## src/rtl/cpu_pkg.sv

```systemverilog
// Shared constants and the fetch state encoding for the CPU front end.
package cpu_pkg;

  localparam int DATA_W  = 16;
  localparam int TIMEOUT = 255;

  typedef enum logic [1:0] {
    IDLE = 2'd0,
    WAIT = 2'd1,
    FULL = 2'd2
  } fetch_state_t;

endpackage

```

## src/rtl/fetch_timer.sv

```systemverilog
// Counts cycles spent waiting on memory; expired is high during the
// TIMEOUT-th enabled cycle so the owner can bail out on that edge.
module fetch_timer import cpu_pkg::*; #(
  parameter int TIMEOUT = cpu_pkg::TIMEOUT
) (
  input  logic clk,
  input  logic rst,
  input  logic clear,
  input  logic enable,
  output logic expired
);

  localparam int CNT_W = (TIMEOUT < 2) ? 1 : $clog2(TIMEOUT + 1);

  logic [CNT_W-1:0] count_reg;
  logic [CNT_W-1:0] count_next;
  logic             at_limit;

  assign at_limit = (count_reg == CNT_W'(TIMEOUT - 1));
  assign expired  = enable && at_limit;

  always_comb begin
    count_next = count_reg;
    if (clear) begin
      count_next = '0;
    end else if (enable && !at_limit) begin
      count_next = count_reg + 1'b1;
    end
  end

  always_ff @(posedge clk or negedge rst) begin
    if (!rst) begin
      count_reg <= '0;
    end else begin
      count_reg <= count_next;
    end
  end

endmodule

```

## src/rtl/instruction_fetch.sv

```systemverilog
// Single-outstanding instruction fetch unit: issues one read per PC value,
// holds the result in ir until decode accepts it, and drops fetches on jumps.
module instruction_fetch import cpu_pkg::*; #(
  parameter int DATA_W  = cpu_pkg::DATA_W,
  parameter int TIMEOUT = cpu_pkg::TIMEOUT
) (
  input  logic              clk,
  input  logic              rst,
  input  logic              fetch_en,
  input  logic [DATA_W-1:0] pc,
  input  logic              jump,
  output logic              pc_enable,
  output logic [DATA_W-1:0] mem_addr,
  output logic              mem_req,
  input  logic              mem_ack,
  input  logic [DATA_W-1:0] mem_rdata,
  output logic [DATA_W-1:0] ir,
  output logic [DATA_W-1:0] ir_pc,
  output logic              ir_valid,
  input  logic              ir_ready,
  output logic              mem_err
);

  fetch_state_t state_reg, state_next;

  logic              flush_reg,     flush_next;
  logic              mem_req_reg,   mem_req_next;
  logic [DATA_W-1:0] mem_addr_reg,  mem_addr_next;
  logic [DATA_W-1:0] ir_reg,        ir_next;
  logic [DATA_W-1:0] ir_pc_reg,     ir_pc_next;
  logic              ir_valid_reg,  ir_valid_next;
  logic              pc_enable_reg, pc_enable_next;
  logic              mem_err_reg,   mem_err_next;

  logic timer_clear;
  logic timer_enable;
  logic timer_expired;
  logic drop_data;

  // A jump seen on the ack edge itself is treated like an earlier flush.
  assign drop_data    = flush_reg || jump;
  assign timer_enable = (state_reg == WAIT);
  assign timer_clear  = (state_next != WAIT);

  fetch_timer #(
    .TIMEOUT (TIMEOUT)
  ) u_timer (
    .clk     (clk),
    .rst     (rst),
    .clear   (timer_clear),
    .enable  (timer_enable),
    .expired (timer_expired)
  );

  always_ff @(posedge clk or negedge rst) begin
    if (!rst) begin
      state_reg     <= IDLE;
      flush_reg     <= 1'b0;
      mem_req_reg   <= 1'b0;
      mem_addr_reg  <= '0;
      ir_reg        <= '0;
      ir_pc_reg     <= '0;
      ir_valid_reg  <= 1'b0;
      pc_enable_reg <= 1'b0;
      mem_err_reg   <= 1'b0;
    end else begin
      state_reg     <= state_next;
      flush_reg     <= flush_next;
      mem_req_reg   <= mem_req_next;
      mem_addr_reg  <= mem_addr_next;
      ir_reg        <= ir_next;
      ir_pc_reg     <= ir_pc_next;
      ir_valid_reg  <= ir_valid_next;
      pc_enable_reg <= pc_enable_next;
      mem_err_reg   <= mem_err_next;
    end
  end

  always_comb begin
    state_next = state_reg;
    case (state_reg)
      IDLE: begin
        if (fetch_en && !jump) begin
          state_next = WAIT;
        end
      end
      WAIT: begin
        if (mem_ack) begin
          state_next = drop_data ? IDLE : FULL;
        end else if (timer_expired) begin
          state_next = IDLE;
        end
      end
      FULL: begin
        if (ir_ready || jump) begin
          state_next = IDLE;
        end
      end
      default: state_next = IDLE;
    endcase
  end

  always_comb begin
    flush_next     = flush_reg;
    mem_req_next   = mem_req_reg;
    mem_addr_next  = mem_addr_reg;
    ir_next        = ir_reg;
    ir_pc_next     = ir_pc_reg;
    ir_valid_next  = ir_valid_reg;
    pc_enable_next = 1'b0;
    mem_err_next   = 1'b0;
    case (state_reg)
      IDLE: begin
        if (fetch_en && !jump) begin
          mem_req_next  = 1'b1;
          mem_addr_next = pc;
        end
      end
      WAIT: begin
        if (mem_ack) begin
          mem_req_next = 1'b0;
          flush_next   = 1'b0;
          if (!drop_data) begin
            ir_next        = mem_rdata;
            ir_pc_next     = mem_addr_reg;
            ir_valid_next  = 1'b1;
            pc_enable_next = 1'b1;
          end
        end else if (timer_expired) begin
          mem_req_next = 1'b0;
          mem_err_next = 1'b1;
          flush_next   = 1'b0;
        end else if (jump) begin
          flush_next = 1'b1;
        end
      end
      FULL: begin
        if (ir_ready || jump) begin
          ir_valid_next = 1'b0;
        end
      end
      default: begin
        mem_req_next  = 1'b0;
        ir_valid_next = 1'b0;
        flush_next    = 1'b0;
      end
    endcase
  end

  assign pc_enable = pc_enable_reg;
  assign mem_addr  = mem_addr_reg;
  assign mem_req   = mem_req_reg;
  assign ir        = ir_reg;
  assign ir_pc     = ir_pc_reg;
  assign ir_valid  = ir_valid_reg;
  assign mem_err   = mem_err_reg;

endmodule

```

## config.mk

```make
export PLATFORM = asap7
export DESIGN_NAME = instruction_fetch
export DESIGN_NICKNAME = d
export VERILOG_FILES = /design/src/rtl/cpu_pkg.sv /design/src/rtl/fetch_timer.sv /design/src/rtl/instruction_fetch.sv
export SDC_FILE = /design/constraint.sdc
export NUM_CORES = 1
export LEC_CHECK = 0
export BUFFER_PORTS_ARGS = -buffer_cell BUFx2_ASAP7_75t_R
export CAP_MARGIN = 20
export CORE_UTILIZATION = 58
export CORNER = TC
export CTS_CLUSTER_DIAMETER = 25
export DETAILED_ROUTE_END_ITERATION = 8
export GPL_TIMING_DRIVEN = 0
export PLACE_DENSITY = 0.87
export RECOVER_POWER = 25
export SLEW_MARGIN = 20
export SYNTH_ARGS = -nofsm -noshare
export SYNTH_HDL_FRONTEND = slang
export SYNTH_HIERARCHICAL = 1
export SYNTH_MINIMUM_KEEP_SIZE = 0
export SYNTH_SLANG_ARGS = --single-unit
```

## constraint.sdc

```tcl
# times in ps, capacitances in fF
create_clock -name clk -period 540 [get_ports clk]
set_input_delay 54 -clock clk [delete_from_list [all_inputs] [get_ports clk]]
set_output_delay 54 -clock clk [all_outputs]
set_load 10 [all_outputs]
```

# Word level (Yosys, flattened, before mapping)
# Cells that the tools add are included.
# classes
n_mux	26
add_sub_neg	1
n_eq_ne	10
bitwise_logic	4
reduce_logical	15
# op_table
cell	count
8-bit 2-to-1 mux	2
1-bit 2-to-1 mux	15
2-bit 2-to-1 mux	5
8-bit by 1-bit adder with 8-bit output (second input constant)	1
8-bit == test (second input constant)	1
2-bit inequality test (second input constant)	4
1-bit case mux with 3 select lines	2
2-bit case mux with 3 select lines	1
3-bit AND reduction	2
4-bit inequality test (second input constant)	1
1-bit inverter	4
2-bit AND reduction	2
4-bit AND reduction	1
1-bit logical AND	3
3-bit inequality test (second input constant)	1
2-bit by 1-bit == test with 1-bit output (second input constant)	1
2-bit == test (second input constant)	1
1-bit logical NOT	2
2-bit logical NOT	1
1-bit logical OR	2
2-bit by 1-bit inequality test with 1-bit output (second input constant)	1
1-bit case mux with 2 select lines	1
2-bit nonzero test	1
2-bit OR reduction	1
# totals
elab_cells	66
inputBits	38
register_bits	63
output_inout_bits	52

# Logic depth before layout (Yosys ltp)
# logic_depth
ltp_word	7
ltp_mapped	9
depth_no_buf	8

# By module
# Netlist, hierarchy kept.
# by_module_without_submodules
module	area_per_inst_um2	cells_each	seq_area_each_um2	instances
instruction_fetch	37.879	251	20.849	1
fetch_timer	5.905	37	3.033	1

# Worst setup path before layout
# Ideal clock, no wire load.
# synth_path
path_type	register -> register
startpoint	register state_reg[1]
endpoint	register u_timer.count_reg[1]
required_ps	518.7
setup_slack_ps	247.3
period_less_slack_ps	292.7
stages_incl_launch_ff	9
arrival_time_ps	271.4
n_path_buf	1
setup_time_ps	21.3
path_cell_list	DFFASRHQNx1 > BUFx2 > AND2x2 > INVx1 > NOR2x1 > NOR2x1 > AOI21x1 > INVx1 > AND3x1
# synth_between
elab_chain_cells	7
word_cells_on_any_way	13
classes_between	3 x eq/ne; 6 x mux; 4 x reduce/logical
# synth_lines
element	line	rtl
start: declaration	instruction_fetch.sv:24	fetch_state_t state_reg, state_next;
start signal: assignment	instruction_fetch.sv:67	state_reg <= state_next;
2-bit by 1-bit == test with 1-bit output (*)	instruction_fetch.sv:42	assign timer_enable = (state_reg == WAIT);
1-bit logical AND (*)	fetch_timer.sv:20	assign expired = enable && at_limit;
net timer_expired	instruction_fetch.sv:37	logic timer_expired;
2-bit 2-to-1 mux (*)	instruction_fetch.sv:90	end else if (timer_expired) begin
2-bit 2-to-1 mux (*)	instruction_fetch.sv:88	if (mem_ack) begin
2-bit case mux with 3 select lines (*)	instruction_fetch.sv:81	case (state_reg)
2-bit by 1-bit inequality test with 1-bit output (*)	instruction_fetch.sv:43	assign timer_clear = (state_next != WAIT);
net timer_clear	instruction_fetch.sv:35	logic timer_clear;
8-bit 2-to-1 mux / 2-bit nonzero test (equally long branches)	--	
end signal: assignment	fetch_timer.sv:35	count_reg <= count_next;
end: declaration	fetch_timer.sv:15	logic [CNT_W-1:0] count_reg;
# The timed path passes the listed nets; every way through them passes the cells marked *.
# A chain may end at the register's enable or synchronous reset.

# Worst setup path after layout
# layout_path
startpoint	register state_reg[1]
endpoint	register u_timer.count_reg[5]
# The elaborated chain is that of the path after synthesis.

==> impl_results.md <==
* Ant diodes at 0
* P_leak at 37.7 nW
* Worst Tran Pin Value at 75.5 ps
* WHS at 6.43 ps
* Tcrit/Tclk final at 61.5%
* Peak fanout along the critical path at 10
* Root buf cell: BUFx2
* Critical Path AT at 377 ps
* Post-route design area at 56.8 um^2
* Relative slew slack at 76.4%
* Total GRT Usage at 10.8%
* Routed via count at 3476
* DR vias/cell at 6.71
* Longest Clk Path Bufs at 2
* Hold Vio Cnt, Final at 0
* Filler cell count at 350
* Worst-Skew Late Latency at 63 ps
* GRT Residual Overflow at 0
* DRT iter0 DRCs at 61
* Share of cells above drive strength 1 at 39.7%
* Period minus WS final at 332 ps
* Crit end category: flop
* Die area at 114 um^2
* Largest net degree at the start of global routing at 18
* CP startpoint kind: flop
* PD cells at 11800 nW/um^2
* FMAX at 3.01 GHz
* Vias in the first global route at 3320
* Mapped cell area at 43.8 um^2
* Clock slew at reported path FFs at 33 ps
* Io pins at 90
* Sequential share of the synthesized area at 54.5%
* RSZ-0062 raised after global routing: no
* Setup TNS at 0 ps
* Yosys reg bits at 63
* Setup slack, reg-to-reg at 208 ps
* Num CTS Buffers at 9
* Worst path required time at 585 ps
* Clock Skew at 6.13 ps
* HP Class: in2async
* Std-Cell Rows at 31
* Peak VDD IR at 3.58 mV
* Post-CTS setup buffers at 0
* Pre-antenna DRT Iters at 4
* Placed cell areas at 55.3 um^2
* Max Slew Vio Count at 0
* Post-DRT Antenna Nets at 0
* Max_cap viols at 0
* RePlAce Congestion at 0.531
* CTS tree: built
* CTS sink count at 63
* First-pass GRT wire length at 1550 um
* Routed wire per std cell at 1.85 um
* DIE WIDTH at 10.7 um
* Yosys cell types at 28
* Layout area overhead at 29.7%
* Finish-stage setup viols at 0
* Status: finished, final reports clean
* Post-DP HPWL at 735 um
* PortBufs at 88
* Top cells by area, synth: DFFASRHQNx1, OR5x1, OA21x2
* H-tree level count at 3
* Synth Instances at 288
* Routed WL at 959 um
* Synth top area share at 54.5%
* Top cell type by total area after synthesis: DFFASRHQNx1
* Syn. warnings at 33
* Setup CP Type: reg2reg
* Core Region at 72.3 um^2
* Syn avg cell area at 0.152 um^2
* Die H at 10.7 um
* Drc violations at 0
* NumNets Final at 490
* Initial Util at 60.5%
area by class of cell:
cell class                      count  area, um^2  share of cell area, %
Tie cell                           63        2.76                   4.85
Timing Repair Buffer               92        6.84                   12.0
Multi-Input combinational cell    138        14.8                   26.1
Clock inverter                      1      0.0729                  0.128
Clock buffer                       14        1.62                   2.85
Sequential cell                    63        23.9                   42.1
Tap cell                           62        1.81                   3.18
Inverter                           61        2.76                   4.85
Buffer                             24        2.25                   3.95
where the power goes:
group          internal, mW  switching [mW]  total [mW]
Combinational         0.103           0.260       0.363
Clock                0.0528          0.0486       0.101
Sequential            0.192          0.0157       0.208
path summary, 6_finish.rpt:
kind,startpoint,endpoint,depth (start not counted)
max in group asynchronous,rst,ir[3],5
min in group clk,mem_ack,mem_err,3
worst min-delay path,rst,u_timer/count_reg[6],2
worst min register to register,ir_valid,ir_valid,1
worst max-delay path,state_reg[1],u_timer/count_reg[5],8
worst max register to register,state_reg[1],u_timer/count_reg[5],8
routing by layer:
| metal | GRT usage (%) | up-vias | share of wire, % | wire, um |
|---|---|---|---|---|
| M4 | 4.22 | 58 | 14 | 138 |
| M7 | 0 | - | 0 | 0 |
| M3 | 21.6 | 298 | 49 | 474 |
| M5 | 4.43 | 0 | 5.0 | 48 |
| M6 | 0 | 0 | 0 | 0 |
| M1 | - | 1277 | - | - |
| M2 | 23.1 | 1843 | 31 | 298 |
cells in the mapped netlist, drive strengths merged:
master,n
AO21,18
INV,61
AND5,16
OA211,1
BUF,24
AND2,5
NAND2,3
OA21,34
AND4,1
TIEHI,2
OAI21,5
OR3,2
XOR2,3
NOR2,3
OA31,1
AOI21,1
OR5,34
AND3,5
DFFASRHQN,63
OR4,6
layout by cell type, fill, tap and decap left out, types with 4 or more instances in the layout:
cell type    instances
OR5x1               34
AND3x1               5
AND2x2               4
BUFx6f               4
AND5x1              16
OAI21x1              5
BUFx2              118
OA21x2              34
OR4x1                5
DFFASRHQNx1         63
TIEHIx1             63
INVx1               57
AO21x1              18
BUFx10               4
metrics by stage:
step | utilization, % | power, mW | setup WS (ps) | instances
after global placement | 75.6 | 0.571 | 225 | 499
after CTS | 78.9 | 0.674 | 215 | 518
final | 78.5 | 0.672 | 208 | 518
after floorplan | - | 0.497 | 247 | 349
after detailed placement | 76.5 | 0.576 | 216 | 502
after global routing | 78.5 | 0.690 | 195 | 518
timing repair:
action / CTS / global route
endpoints found under the hold margin: 16 / 0
hold buffers: 1 / 0
resized for setup: 0 / 0
worst max-delay path: stages, from the launching register on:
cell         delay (ps)
DFFASRHQNx1          74
BUFx2                39
AND2x2               34
INVx1                37
NOR2x1               28
NOR2x1               22
AOI21x1              12
INVx1                31
AND3x1               36
cells by family (layout without fill, tap and decap cells):
| family | after synthesis | in the layout | share of synthesized area [%] |
|---|---|---|---|
| flops | 63 | 63 | 54.5 |
| compound gates | 60 | 60 | 13.9 |
| buf+inv | 85 | 192 | 11.4 |
| xor+xnor | 3 | 3 | 1.10 |
| simple gates | 75 | 75 | 18.8 |
| other cells | 2 | 63 | 0.200 |
Note: power is estimated with default switching activity, not from simulation.
